==> src/rtl/frame_scanner_if.sv <==
// Bus between the snake game logic and frame_scanner: pixel writes, swap handshake and scan outputs.
// The game side uses the master modport; frame_scanner uses the slave modport.
interface frame_scanner_if #(
   parameter int rows    = 8,
   parameter int columns = 12,
   parameter int XW      = 4,
   parameter int YW      = 3
);
   logic               wr_en;
   logic [XW-1:0]      wr_x;
   logic [YW-1:0]      wr_y;
   logic               wr_val;
   logic               swap_req;
   logic               swap_ack;
   logic               busy;
   logic [rows-1:0]    rowOut;
   logic [columns-1:0] colOut;
   logic [XW-1:0]      col_idx;

   modport master (
      output wr_en, wr_x, wr_y, wr_val, swap_req,
      input  swap_ack, busy, rowOut, colOut, col_idx
   );

   modport slave (
      input  wr_en, wr_x, wr_y, wr_val, swap_req,
      output swap_ack, busy, rowOut, colOut, col_idx
   );
endinterface

==> src/rtl/frame_scanner.sv <==
// Double-buffered rows x columns pixel store that scans the front buffer one column at a time.
// Optional feature CLEAR_ON_SWAP_EN: clears the new back buffer in the swap cycle.
module frame_scanner #(
   parameter int rows    = 8,
   parameter int columns = 12,
   parameter int hold    = 512,
   parameter int XW      = 4,
   parameter int YW      = 3
) (
   input logic              CLK,
   input logic              RST_N,
   frame_scanner_if.slave   bus
);
   localparam int              HW        = (hold > 1) ? $clog2(hold) : 1;
   localparam logic [HW-1:0]   HOLD_LAST = HW'(hold - 1);
   localparam logic [XW-1:0]   LAST_COL  = XW'(columns - 1);
   localparam logic [YW-1:0]   LAST_ROW  = YW'(rows - 1);
   localparam logic [columns-1:0] COL_ONE = {{(columns-1){1'b0}}, 1'b1};

   logic [columns-1:0][rows-1:0] frame_mem [2];
   logic                         front_sel;
   logic [HW-1:0]                hold_cnt;
   logic [XW-1:0]                col_idx;
   logic                         busy;
   logic [rows-1:0]              row_q;
   logic [columns-1:0]           col_q;

   logic hold_last;
   logic frame_end;
   logic swap_fire;
   logic write_ok;

   assign hold_last = (hold_cnt == HOLD_LAST);
   assign frame_end = hold_last && (col_idx == LAST_COL);
   assign swap_fire = busy && frame_end;
   assign write_ok  = bus.wr_en && (bus.wr_x <= LAST_COL) && (bus.wr_y <= LAST_ROW);

   assign bus.swap_ack = swap_fire;
   assign bus.busy     = busy;
   assign bus.rowOut   = row_q;
   assign bus.colOut   = col_q;
   assign bus.col_idx  = col_idx;

   // Column scan: outputs are registered from the column index of the current cycle.
   always_ff @(posedge CLK) begin
      if (!RST_N) begin
         hold_cnt <= '0;
         col_idx  <= '0;
         row_q    <= '0;
         col_q    <= '0;
      end else begin
         hold_cnt <= hold_last ? '0 : hold_cnt + HW'(1);
         if (hold_last)
            col_idx <= (col_idx == LAST_COL) ? '0 : col_idx + XW'(1);
         col_q <= COL_ONE << col_idx;
         row_q <= frame_mem[front_sel][col_idx];
      end
   end

   // A request seen while idle is latched; further requests are dropped until the swap lands.
   always_ff @(posedge CLK) begin
      if (!RST_N) begin
         busy      <= 1'b0;
         front_sel <= 1'b0;
      end else if (swap_fire) begin
         busy      <= 1'b0;
         front_sel <= ~front_sel;
      end else if (bus.swap_req) begin
         busy <= 1'b1;
      end
   end

   // Writes use the pre-swap back buffer, so a write in the swap cycle lands in the new front.
   always_ff @(posedge CLK) begin
      if (!RST_N) begin
         frame_mem[0] <= '0;
         frame_mem[1] <= '0;
      end else begin
`ifdef CLEAR_ON_SWAP_EN
         if (swap_fire)
            frame_mem[front_sel] <= '0;
`endif
         if (write_ok)
            frame_mem[~front_sel][bus.wr_x][bus.wr_y] <= bus.wr_val;
      end
   end
endmodule
==> src/flat_wrapper.sv <==
// flat-port wrapper written by rule: the top's interface ports become plain ports
module frame_scanner_flat 
#(
   parameter int rows    = 8,
   parameter int columns = 12,
   parameter int hold    = 512,
   parameter int XW      = 4,
   parameter int YW      = 3
)
  (CLK, RST_N, bus_wr_en, bus_wr_x, bus_wr_y, bus_wr_val, bus_swap_req, bus_swap_ack, bus_busy, bus_rowOut, bus_colOut, bus_col_idx);
  frame_scanner_if #(.rows(rows), .columns(columns), .XW(XW), .YW(YW)) bus_i ();
  input logic CLK;
  input logic RST_N;
  input wire logic [$bits(bus_i.wr_en)-1:0] bus_wr_en;
  input wire logic [$bits(bus_i.wr_x)-1:0] bus_wr_x;
  input wire logic [$bits(bus_i.wr_y)-1:0] bus_wr_y;
  input wire logic [$bits(bus_i.wr_val)-1:0] bus_wr_val;
  input wire logic [$bits(bus_i.swap_req)-1:0] bus_swap_req;
  output wire logic [$bits(bus_i.swap_ack)-1:0] bus_swap_ack;
  output wire logic [$bits(bus_i.busy)-1:0] bus_busy;
  output wire logic [$bits(bus_i.rowOut)-1:0] bus_rowOut;
  output wire logic [$bits(bus_i.colOut)-1:0] bus_colOut;
  output wire logic [$bits(bus_i.col_idx)-1:0] bus_col_idx;
  assign bus_i.wr_en = bus_wr_en;
  assign bus_i.wr_x = bus_wr_x;
  assign bus_i.wr_y = bus_wr_y;
  assign bus_i.wr_val = bus_wr_val;
  assign bus_i.swap_req = bus_swap_req;
  assign bus_swap_ack = bus_i.swap_ack;
  assign bus_busy = bus_i.busy;
  assign bus_rowOut = bus_i.rowOut;
  assign bus_colOut = bus_i.colOut;
  assign bus_col_idx = bus_i.col_idx;
  frame_scanner #(.rows(rows), .columns(columns), .hold(hold), .XW(XW), .YW(YW)) u_core (.CLK(CLK), .RST_N(RST_N), .bus(bus_i));
endmodule
==> config.mk <==
export PLATFORM = asap7
export DESIGN_NAME = frame_scanner_flat
export DESIGN_NICKNAME = d
export VERILOG_FILES = /design/src/rtl/frame_scanner_if.sv /design/src/rtl/frame_scanner.sv /design/src/flat_wrapper.sv
export SDC_FILE = /design/constraint.sdc
export NUM_CORES = 1
export LEC_CHECK = 0
export BUFFER_PORTS_ARGS = -buffer_cell BUFx2_ASAP7_75t_R
export CAP_MARGIN = 20
export CORE_MARGIN = 2
export CORE_UTILIZATION = 47
export CORNER = BC
export CTS_CLUSTER_DIAMETER = 8
export DETAILED_ROUTE_END_ITERATION = 10
export PLACE_DENSITY = 0.65
export SYNTH_ARGS = -nofsm -noshare
export SYNTH_HDL_FRONTEND = slang
export SYNTH_SLANG_ARGS = --single-unit
==> constraint.sdc <==
# times in ps, capacitances in fF
create_clock -name CLK -period 656 [get_ports CLK]
set_clock_uncertainty 10 [all_clocks]
set_input_delay 0 -clock CLK [delete_from_list [all_inputs] [get_ports CLK]]
set_output_delay 0 -clock CLK [all_outputs]
set_load 1 [all_outputs]
==> results of run 1 <==
[timing repair]
action | in CTS | in global routing
hold endpoints to repair | 201 | 0
hold buffers | 23 | 0
endpoints found under the setup margin | 0 | 0
setup buffers | 0 | 0
[worst register-to-register path, stage delays in order, from the launching register on]
cell	delay (ps)
DFFHQNx3	99
BUFx3	98
OA211x2	73
AO21x1	17
OA211x2	22
AO221x1	23
[flip-flops by register name (all words and copies together), names as in the netlist, named ones only]
register and cells:
u_core.bus.colOut 12, u_core.hold_cnt 9, u_core.front_sel 1, u_core.bus.col_idx 4, u_core.bus.busy 1, u_core.bus.rowOut 8, u_core.frame_mem 192
[cell usage in the layout, fill, tap and decap left out, drive strengths merged, types with 16 or more instances in the layout]
cell type / count
INV: 227
OR2: 136
OR4: 19
NAND2: 122
AND3: 157
OA21: 16
AND2: 37
BUF: 114
AO21: 78
DFFHQN: 228
NOR2: 66
OA211: 281
[logic make-up after synthesis]
kind of cell / Yosys count / share of synthesized area (%)
and+or+nand+nor: 555 / 27.5
DFF: 228 / 36.8
buffers and inverters: 377 / 11.7
AOI/OAI and AO/OA: 388 / 23.8
xor gates and xnor gates: 3 / 0.274
[routing by layer]
| layer | track usage, % | share of wire [%] |
|---|---|---|
| M6 | 0 | 0 |
| M7 | 0 | 0 |
| M4 | 1.57 | 8.7 |
| M3 | 17.5 | 49 |
| M2 | 20.9 | 41 |
| M5 | 1.16 | 1.7 |
[cell type report]
cell class	count	area, um^2
multi-input combinational	946	93.2
timing repair buffer	67	5.69
sequential	228	66.5
inverter	225	9.86
clock inverter	2	0.146
tap	144	4.20
clock buffer	47	6.63
fill	1971	194
[where the power goes]
| part | switching [mW] | total [mW] | leakage (nW) | internal, mW |
|---|---|---|---|---|
| Clock | 0.195 | 0.441 | 5.56 | 0.247 |
| Sequential | 0.00105 | 0.527 | 37.7 | 0.526 |
| Combinational | 0.0344 | 0.0453 | 84.0 | 0.0108 |
[per-stage QoR]
stage,hold slack (ps),instance area (um^2)
floorplan,1.08,181
global placement,12.7,177
detailed placement,12.9,177
CTS,0.265,186
global route,2.82,186
finish,4.81,186
[worst paths after layout]
path	slack (ps)	from	cells past startpoint	end
hold / removal	5	bus_wr_x[1]	5	u_core.frame_mem[1][49]
setup reg to reg	313	register	5	u_core.bus.rowOut[3]
hold reg to reg	36	u_core.hold_cnt[4]	2	u_core.hold_cnt[4]
setup / recovery	313	register	5	u_core.bus.rowOut[3]
==> results.sh, run 1 <==
export IMPL_fmax_ghz=2.92
export IMPL_worst_setup_path_type="reg -> reg"
export IMPL_worstPathArrival_ps=405
export IMPL_crit_path_top_delay_cell="DFFHQNx3"
export IMPL_ys_flop_type="DFFHQNx1"
export IMPL_cts_resized=0
export IMPL_dr_pass1_iters=4
export IMPL_wl_m4_um=359
export IMPL_clockBufferDepth=3
export IMPL_port_buffers=37
export IMPL_ctsRootBufferMaster="BUFx4"
export IMPL_syn_num_nets=1563
export IMPL_synth_distinct_cells=26
export IMPL_cts_tree="built"
export IMPL_yosys_area_top_type="DFFHQNx1"
export IMPL_status="completed"
export IMPL_m2_length_um=1690
export IMPL_synthArstFlopShare_pct=0
export IMPL_overflow=0
export IMPL_clkTransAtPathRegs_ps=12
export IMPL_viasPerCell=7.81
export IMPL_path_max_fanout=72
export IMPL_synth_avg_cell_area_um2=0.117
export IMPL_syn_instance_count=1551
export IMPL_cpMostUsedCell="OA211x2"
export IMPL_htree_levels=1
export IMPL_synth_common_cells="OA211x2 (281), DFFHQNx1 (228), INVx1 (224)"
export IMPL_critPathMaxStageDelay_ps=99
export IMPL_finalSetupTns_ps=0
export IMPL_routed_wl_um=4120
export IMPL_post_route_util_pct=49.0
export IMPL_gp_congestion=0.555
export IMPL_layout_cells_non_filler=1659
export IMPL_fin_ws_ps=313
export IMPL_crit_buf_inv=1
export IMPL_path_cells="BUFx3 -> OA211x2 -> AO21x1 -> OA211x2 -> AO221x1"
export IMPL_area_delta_synth_final_pct=2.95
export IMPL_cts_buffers=28
export IMPL_post_synth_top_count_cell="OA211x2"
export IMPL_setup_viol=0
export IMPL_hold_viol=0
export IMPL_die_h_um=23.6
export IMPL_num_io_pins=38
export IMPL_grt_max_degree=112
export IMPL_dp_hpwl_um=2300
export IMPL_cap_viol_max_count=0
export IMPL_synth_top_area_share_pct=36.8
export IMPL_worstSetupStartpointType="register"
export IMPL_slew_headroom_pct=21.5
export IMPL_die_area_um2=558
export IMPL_worst_pin_slew_ps=251
export IMPL_antenna_cells=0
export IMPL_cp_top_family="compound AO/OA/AOI/OAI gates"
export IMPL_finalNetCount=1508
export IMPL_yosysSeqAreaShare_pct=36.8
export IMPL_critPathCaptureType="register"
export IMPL_num_vias=13000
export IMPL_syn_cell_area_um2=181
export IMPL_p_per_area_mw_per_mm2=5440
export IMPL_drive_gt1_share_pct=39.2
export IMPL_synth_seq_cells=228
export IMPL_wl_m3_um=2000
export IMPL_row_count=72
export IMPL_ys_top_cells_by_area="DFFHQNx1 (37%), OA211x2 (18%), AND3x1 (7.6%)"
export IMPL_p_total_mw=1.01
export IMPL_die_width_um=23.6
export IMPL_grt_pass1_wl_um=6220
export IMPL_initialDrtViolationCount=339
export IMPL_slew_violations=0
export IMPL_cp_required_ps=718
export IMPL_drc=0
export IMPL_fin_crit_sh_pct=52.3
export IMPL_insertion_delay_ps=73
export IMPL_grt_setup_unrepaired="no"
export IMPL_initial_utilization_pct=47.6
export IMPL_min_delay_path_class="in -> reg"
export IMPL_ant_nets=0
export IMPL_drt_wirelength_per_cell_um=2.48
export IMPL_core_area_um2=380
export IMPL_place_ws_ps=328
export IMPL_place_inst=1585
export IMPL_track_usage_pct=8.53
export IMPL_grt_pass1_vias=11300
export IMPL_synth_warnings=1
export IMPL_fin_crit_ps=343
export IMPL_clock_sinks=228
export IMPL_vdd_drop_max_mv=1.56
export IMPL_p_leak_nw=127
No activity file was read; power rests on OpenSTA's default activity.
==> run 2: changes to the inputs <==
--- a/config.mk
+++ b/config.mk
@@ -5,6 +5,7 @@
 export SDC_FILE = /design/constraint.sdc
 export NUM_CORES = 1
 export LEC_CHECK = 0
+export ABC_AREA = 1
 export BUFFER_PORTS_ARGS = -buffer_cell BUFx2_ASAP7_75t_R
 export CAP_MARGIN = 20
 export CORE_MARGIN = 2
@@ -12,7 +13,7 @@
 export CORNER = BC
 export CTS_CLUSTER_DIAMETER = 8
 export DETAILED_ROUTE_END_ITERATION = 10
-export PLACE_DENSITY = 0.65
+export PLACE_DENSITY = 0.67
 export SYNTH_ARGS = -nofsm -noshare
 export SYNTH_HDL_FRONTEND = slang
 export SYNTH_SLANG_ARGS = --single-unit
==> constraint.sdc (replaced) <==
# times in ps, capacitances in fF
create_clock -name CLK -period 290 [get_ports CLK]
set_clock_uncertainty 10 [all_clocks]
set_input_delay 0 -clock CLK [delete_from_list [all_inputs] [get_ports CLK]]
set_output_delay 0 -clock CLK [all_outputs]
set_load 1 [all_outputs]
==> results.sh, run 2 <==
export IMPL_clkTransAtPathRegs_ps=11
export IMPL_htree_levels=1
export IMPL_grt_max_degree=88
export IMPL_synth_warnings=1
export IMPL_cap_viol_max_count=0
export IMPL_cpMostUsedCell="NOR2x1"
export IMPL_cp_top_family="buffers and inverters"
export IMPL_ys_top_cells_by_area="DFFHQNx1 (26%), NAND3x1 (18%), NAND2x1 (12%)"
export IMPL_yosys_area_top_type="DFFHQNx1"
export IMPL_track_usage_pct=8.64
export IMPL_layout_cells_non_filler=2089
export IMPL_top_layer="M5"
export IMPL_drt_wirelength_per_cell_um=2.57
export IMPL_synth_avg_cell_area_um2=0.130
export IMPL_row_count=85
export IMPL_cp_required_ps=280
export IMPL_place_inst=2029
export IMPL_place_ws_ps=64.4
export IMPL_ctsRootBufferMaster="BUFx8"
export IMPL_worst_pin_slew_ps=226
export IMPL_die_area_um2=738
export IMPL_drc=0
export IMPL_min_to="u_core.hold_cnt[8]"
export IMPL_finalNetCount=1915
export IMPL_drive_gt1_share_pct=14.4
export IMPL_r2r_start="u_core.bus.col_idx[1]"
export IMPL_slew_violations=0
export IMPL_placed_area_um2=250
export IMPL_final_common_cell="NAND2x1"
export IMPL_dp_hpwl_um=3450
export IMPL_fin_crit_ps=252
export IMPL_insertion_delay_ps=70
export IMPL_worstHoldStart="RST_N"
export IMPL_min_delay_path_class="in -> reg"
export IMPL_synth_distinct_cells=27
export IMPL_p_total_mw=2.83
export IMPL_viasPerCell=7.73
export IMPL_grt_pass1_vias=14700
export IMPL_cts_buffers=22
export IMPL_most_common_layout_cells="NAND2x1 (340), NOR2x1 (302), NAND3x1 (290), DFFHQNx1 (226), OAI21x1 (219)"
export IMPL_finalSetupTns_ps=0
export IMPL_crit_buf_inv=3
export IMPL_gp_congestion=0.570
export IMPL_worst_hold_slack_ps=3.54
export IMPL_synth_common_cells="NAND2x1 (340), NOR2x1 (302), NAND3x1 (290)"
export IMPL_fin_crit_sh_pct=86.9
export IMPL_largest_register_ff_count=192
export IMPL_die_h_um=27.2
export IMPL_num_io_pins=38
export IMPL_fmax_ghz=3.97
export IMPL_grt_setup_unrepaired="no"
export IMPL_critPathMaxStageDelay_ps=58
export IMPL_die_width_um=27.2
export IMPL_clock_sinks=228
export IMPL_worst_setup_path_type="reg -> out"
export IMPL_clockBufferDepth=3
export IMPL_postCtsSetupRepairBufs=0
export IMPL_post_route_util_pct=49.4
export IMPL_p_per_area_mw_per_mm2=10800
export IMPL_wl_m3_um=2580
export IMPL_status="completed"
export IMPL_wl_m4_um=504
export IMPL_port_buffers=37
export IMPL_setup_viol=0
export IMPL_rrSetupSlack_ps=56
export IMPL_core_area_um2=530
export IMPL_post_synth_top_count_cell="NAND2x1"
export IMPL_worstHoldPathCells=7
export IMPL_overflow=0
export IMPL_synth_top_area_share_pct=26.4
export IMPL_dr_pass1_iters=4
export IMPL_r2r_end="u_core.bus.rowOut[6]"
export IMPL_yosysSeqAreaShare_pct=26.4
export IMPL_ant_nets=0
export IMPL_fin_ws_ps=37.9
export IMPL_m2_length_um=2240
export IMPL_regMostFlops="u_core.frame_mem"
export IMPL_crit_path_top_delay_cell="DFFHQNx1"
export IMPL_slew_headroom_pct=29.2
export IMPL_ys_flop_type="DFFHQNx1"
export IMPL_critPathCaptureType="output port"
export IMPL_synth_seq_cells=228
export IMPL_initial_utilization_pct=47.6
export IMPL_worstSetupStartpointType="register"
export IMPL_path_cells="NOR2x1 -> BUFx3 -> AND3x1 -> INVx1 -> NOR2x1 -> BUFx2"
export IMPL_routed_wl_um=5360
export IMPL_num_vias=16200
export IMPL_syn_cell_area_um2=252
export IMPL_area_delta_synth_final_pct=3.98
export IMPL_syn_instance_count=1947
export IMPL_path_max_fanout=14
export IMPL_rr_worst_depth=7
export IMPL_worstPathArrival_ps=242
export IMPL_grt_pass1_wl_um=8210
export IMPL_hold_viol=0
export IMPL_synthArstFlopShare_pct=0
export IMPL_syn_num_nets=1959
export IMPL_fin_area_um2=262
export IMPL_antenna_cells=0
export IMPL_fillers=2613
export IMPL_p_leak_nw=162
export IMPL_cts_tree="built"
export IMPL_initialDrtViolationCount=270
export IMPL_vdd_drop_max_mv=7.36
==> run 2: changes by cell type after synthesis, moves of 104 or more <==
| cell | before | now |
|---|---|---|
| NAND3x1 | 0 | 290 |
| OAI21x1 | 4 | 219 |
| NAND2x1 | 122 | 340 |
| OA211x2 | 281 | 0 |
| OR2x2 | 133 | 0 |
| INVx1 | 224 | 66 |
| NOR3x1 | 0 | 104 |
| AND3x1 | 157 | 23 |
| NOR2x1 | 66 | 302 |
==> run 2: kinds of logic (layout without fill, tap and decap cells) <==
kind of cell | count (synthesis) | count (layout) | synth area share (%)
buffers and inverters | 266 | 238 | 8.35
and+or+nand+nor | 1174 | 1174 | 52.3
DFF | 228 | 228 | 26.4
xor gates and xnor gates | 2 | 2 | 0.127
AOI/OAI and AO/OA | 277 | 277 | 12.9
==> run 2: repair_timing <==
item	CTS	global route
hold buffers	20	0
resized for setup	0	0
endpoints found under the hold margin	146	0
==> run 2: layout make-up <==
| type | count | area [um^2] | share of cell area (%) |
|---|---|---|---|
| flip-flops and latches | 228 | 66.5 | 25.4 |
| well taps | 170 | 4.96 | 1.89 |
| multi-input cells | 1453 | 165 | 62.8 |
| inverters | 85 | 4.11 | 1.57 |
| repair buffers | 113 | 11.1 | 4.24 |
| clock inverters | 10 | 2.06 | 0.784 |
| clock buffers | 30 | 8.79 | 3.35 |
==> run 2: worst max-delay path by stage <==
stage | startpoint | end | slack [ps] | cells after the start
final | u_core.bus.col_idx[1] | bus_swap_ack | 38 | 6
after global routing | u_core.bus.col_idx[1] | bus_swap_ack | 26 | 6
after CTS | u_core.bus.col_idx[1] | bus_swap_ack | 32 | 6
after detailed placement | u_core.bus.col_idx[1] | u_core.bus.rowOut[6] | 64 | 7
after global placement | u_core.bus.col_idx[1] | u_core.bus.rowOut[6] | 66 | 7
after floorplan | u_core.bus.col_idx[0] | u_core.bus.rowOut[6] | 93 | 8
==> run 2: worst reg2reg max path: stages, from the launching register on <==
cell	delay (ps)
DFFHQNx1	58
AND2x2	55
BUFx3	40
NAND2x1	8
AO21x1	17
NAND2x1	11
OAI21x1	9
AOI21x1	10
==> run 2: routing by layer <==
metal / vias to the layer above / track usage [%]
M6: 0 / 0
M3: 835 / 17.3
M1: 6250 / -
M2: 9037 / 21.8
M7: - / 0
M4: 36 / 1.78
M5: 0 / 0.814
==> run 2: power breakdown <==
| part | switching, mW | internal, mW | leakage (nW) |
|---|---|---|---|
| clock | 0.565 | 0.886 | 9.69 |
| combinational | 0.158 | 0.0296 | 114 |
| sequential | 0.00224 | 1.19 | 37.7 |
==> run 3: changes to the inputs <==
--- a/config.mk
+++ b/config.mk
@@ -13,7 +13,8 @@
 export CORNER = BC
 export CTS_CLUSTER_DIAMETER = 8
 export DETAILED_ROUTE_END_ITERATION = 10
-export PLACE_DENSITY = 0.67
+export GPL_ROUTABILITY_DRIVEN = 0
+export PLACE_DENSITY = 0.66
 export SYNTH_ARGS = -nofsm -noshare
 export SYNTH_HDL_FRONTEND = slang
 export SYNTH_SLANG_ARGS = --single-unit
==> results.sh, run 3 (same netlist as run 2, synthesis figures left out) <==
export IMPL_drive_gt1_share_pct=16.5
export IMPL_place_ws_ps=62.7
export IMPL_hold_viol=0
export IMPL_worstHoldPathCells=6
export IMPL_core_area_um2=530
export IMPL_num_vias=16300
export IMPL_status="completed"
export IMPL_grt_pass1_wl_um=8270
export IMPL_clockBufferDepth=3
export IMPL_num_io_pins=38
export IMPL_crit_path_top_delay_cell="DFFHQNx3"
export IMPL_fin_ws_ps=23.1
export IMPL_p_leak_nw=168
export IMPL_most_common_layout_cells="NAND2x1 (320), NOR2x1 (302), NAND3x1 (290), DFFHQNx1 (226), OAI21x1 (219)"
export IMPL_slew_headroom_pct=41.8
export IMPL_rr_worst_depth=4
export IMPL_fin_crit_ps=267
export IMPL_cts_buffers=22
export IMPL_worst_hold_slack_ps=5.47
export IMPL_critPathMaxStageDelay_ps=75
export IMPL_path_max_fanout=44
export IMPL_multi_input_area_um2=166
export IMPL_wl_m3_um=2720
export IMPL_fmax_ghz=3.75
export IMPL_viasPerCell=7.71
export IMPL_antenna_cells=0
export IMPL_drc=0
export IMPL_fin_crit_sh_pct=92.0
export IMPL_final_common_cell="NAND2x1"
export IMPL_top_layer="M5"
export IMPL_vdd_drop_max_mv=4.77
export IMPL_p_per_area_mw_per_mm2=10500
export IMPL_post_route_util_pct=50.4
export IMPL_die_area_um2=738
export IMPL_critPathCaptureType="register"
export IMPL_layout_cells_non_filler=2113
export IMPL_grt_pass1_vias=14400
export IMPL_ctsRootBufferMaster="BUFx8"
export IMPL_worstSetupStartpointType="register"
export IMPL_slew_violations=0
export IMPL_finalNetCount=1939
export IMPL_htree_levels=1
export IMPL_grt_max_degree=88
export IMPL_setup_viol=0
export IMPL_die_h_um=27.2
export IMPL_place_inst=2043
export IMPL_worst_setup_path_type="reg -> reg"
export IMPL_ant_nets=0
export IMPL_initial_utilization_pct=47.6
export IMPL_row_count=85
export IMPL_die_width_um=27.2
export IMPL_track_usage_pct=8.79
export IMPL_overflow=0
export IMPL_seqCellArea_um2=66.5
export IMPL_cap_viol_max_count=0
export IMPL_regMostFlops="u_core.frame_mem"
export IMPL_grt_setup_unrepaired="no"
export IMPL_worst_pin_slew_ps=186
export IMPL_initialDrtViolationCount=208
export IMPL_worstPathArrival_ps=322
export IMPL_insertion_delay_ps=72
export IMPL_drt_wirelength_per_cell_um=2.62
export IMPL_dp_hpwl_um=3510
export IMPL_finalSetupTns_ps=0
export IMPL_clkTransAtPathRegs_ps=13
export IMPL_path_cells="INVx3 -> BUFx24 -> NAND3x1 -> NAND2x1"
export IMPL_cp_required_ps=346
export IMPL_largest_register_ff_count=192
export IMPL_dr_pass1_iters=6
export IMPL_cts_tree="built"
export IMPL_routed_wl_um=5540
export IMPL_fin_area_um2=267
export IMPL_area_delta_synth_final_pct=5.92
export IMPL_clock_sinks=228
export IMPL_port_buffers=37
export IMPL_placed_area_um2=252
export IMPL_p_total_mw=2.81
export IMPL_min_delay_path_class="in -> reg"
export IMPL_wl_m4_um=451
export IMPL_m2_length_um=2300
export IMPL_fillers=2650
[run 3: cell types whose count changed in the layout (fill, tap and decap cells not counted), sizes merged]
cell	previous run	this run
BUF	143	165
CKINVDC	5	8
INV	90	89
[run 3: worst paths after layout]
check | from | end | slack [ps]
hold / removal | bus_wr_y[1] | u_core.frame_mem[1][85] | 5
setup reg to reg | u_core.front_sel | u_core.frame_mem[0][55] | 23
setup / recovery | u_core.front_sel | u_core.frame_mem[0][55] | 23
hold reg to reg | u_core.hold_cnt[7] | u_core.hold_cnt[7] | 26
[run 3: area by class of cell]
class,instances,share of cell area (%)
inverters,85,1.54
repair buffers,137,5.39
flip-flops and latches,228,24.9
clock inverters,12,1.26
well taps,170,1.86
clock buffers,28,2.93
multi-input cells,1453,62.1
[run 3: power breakdown]
group	internal (mW)	leakage, nW	switching (mW)
combinational	0.0364	121	0.160
sequential	1.19	37.7	0.00219
clock	0.810	9.34	0.612
[run 3: what timing repair did]
item	CTS	global route
hold buffers	23	0
hold endpoints to repair	148	0
gates resized for setup	0	23
endpoints found under the setup margin	0	8
setup buffers	0	4
[run 3: layer usage]
metal | global-route usage [%] | vias up
M7 | 0 | -
M1 | - | 6298
M4 | 1.36 | 41
M3 | 18.1 | 758
M6 | 0 | 0
M5 | 1.03 | 0
M2 | 21.8 | 9203
[run 3: critical path, delay by kind of cell (launching register included)]
family                 cells  cell delay [ps]
buffers and inverters      2               76
DFF                        1               75
and+or+nand+nor            2               49
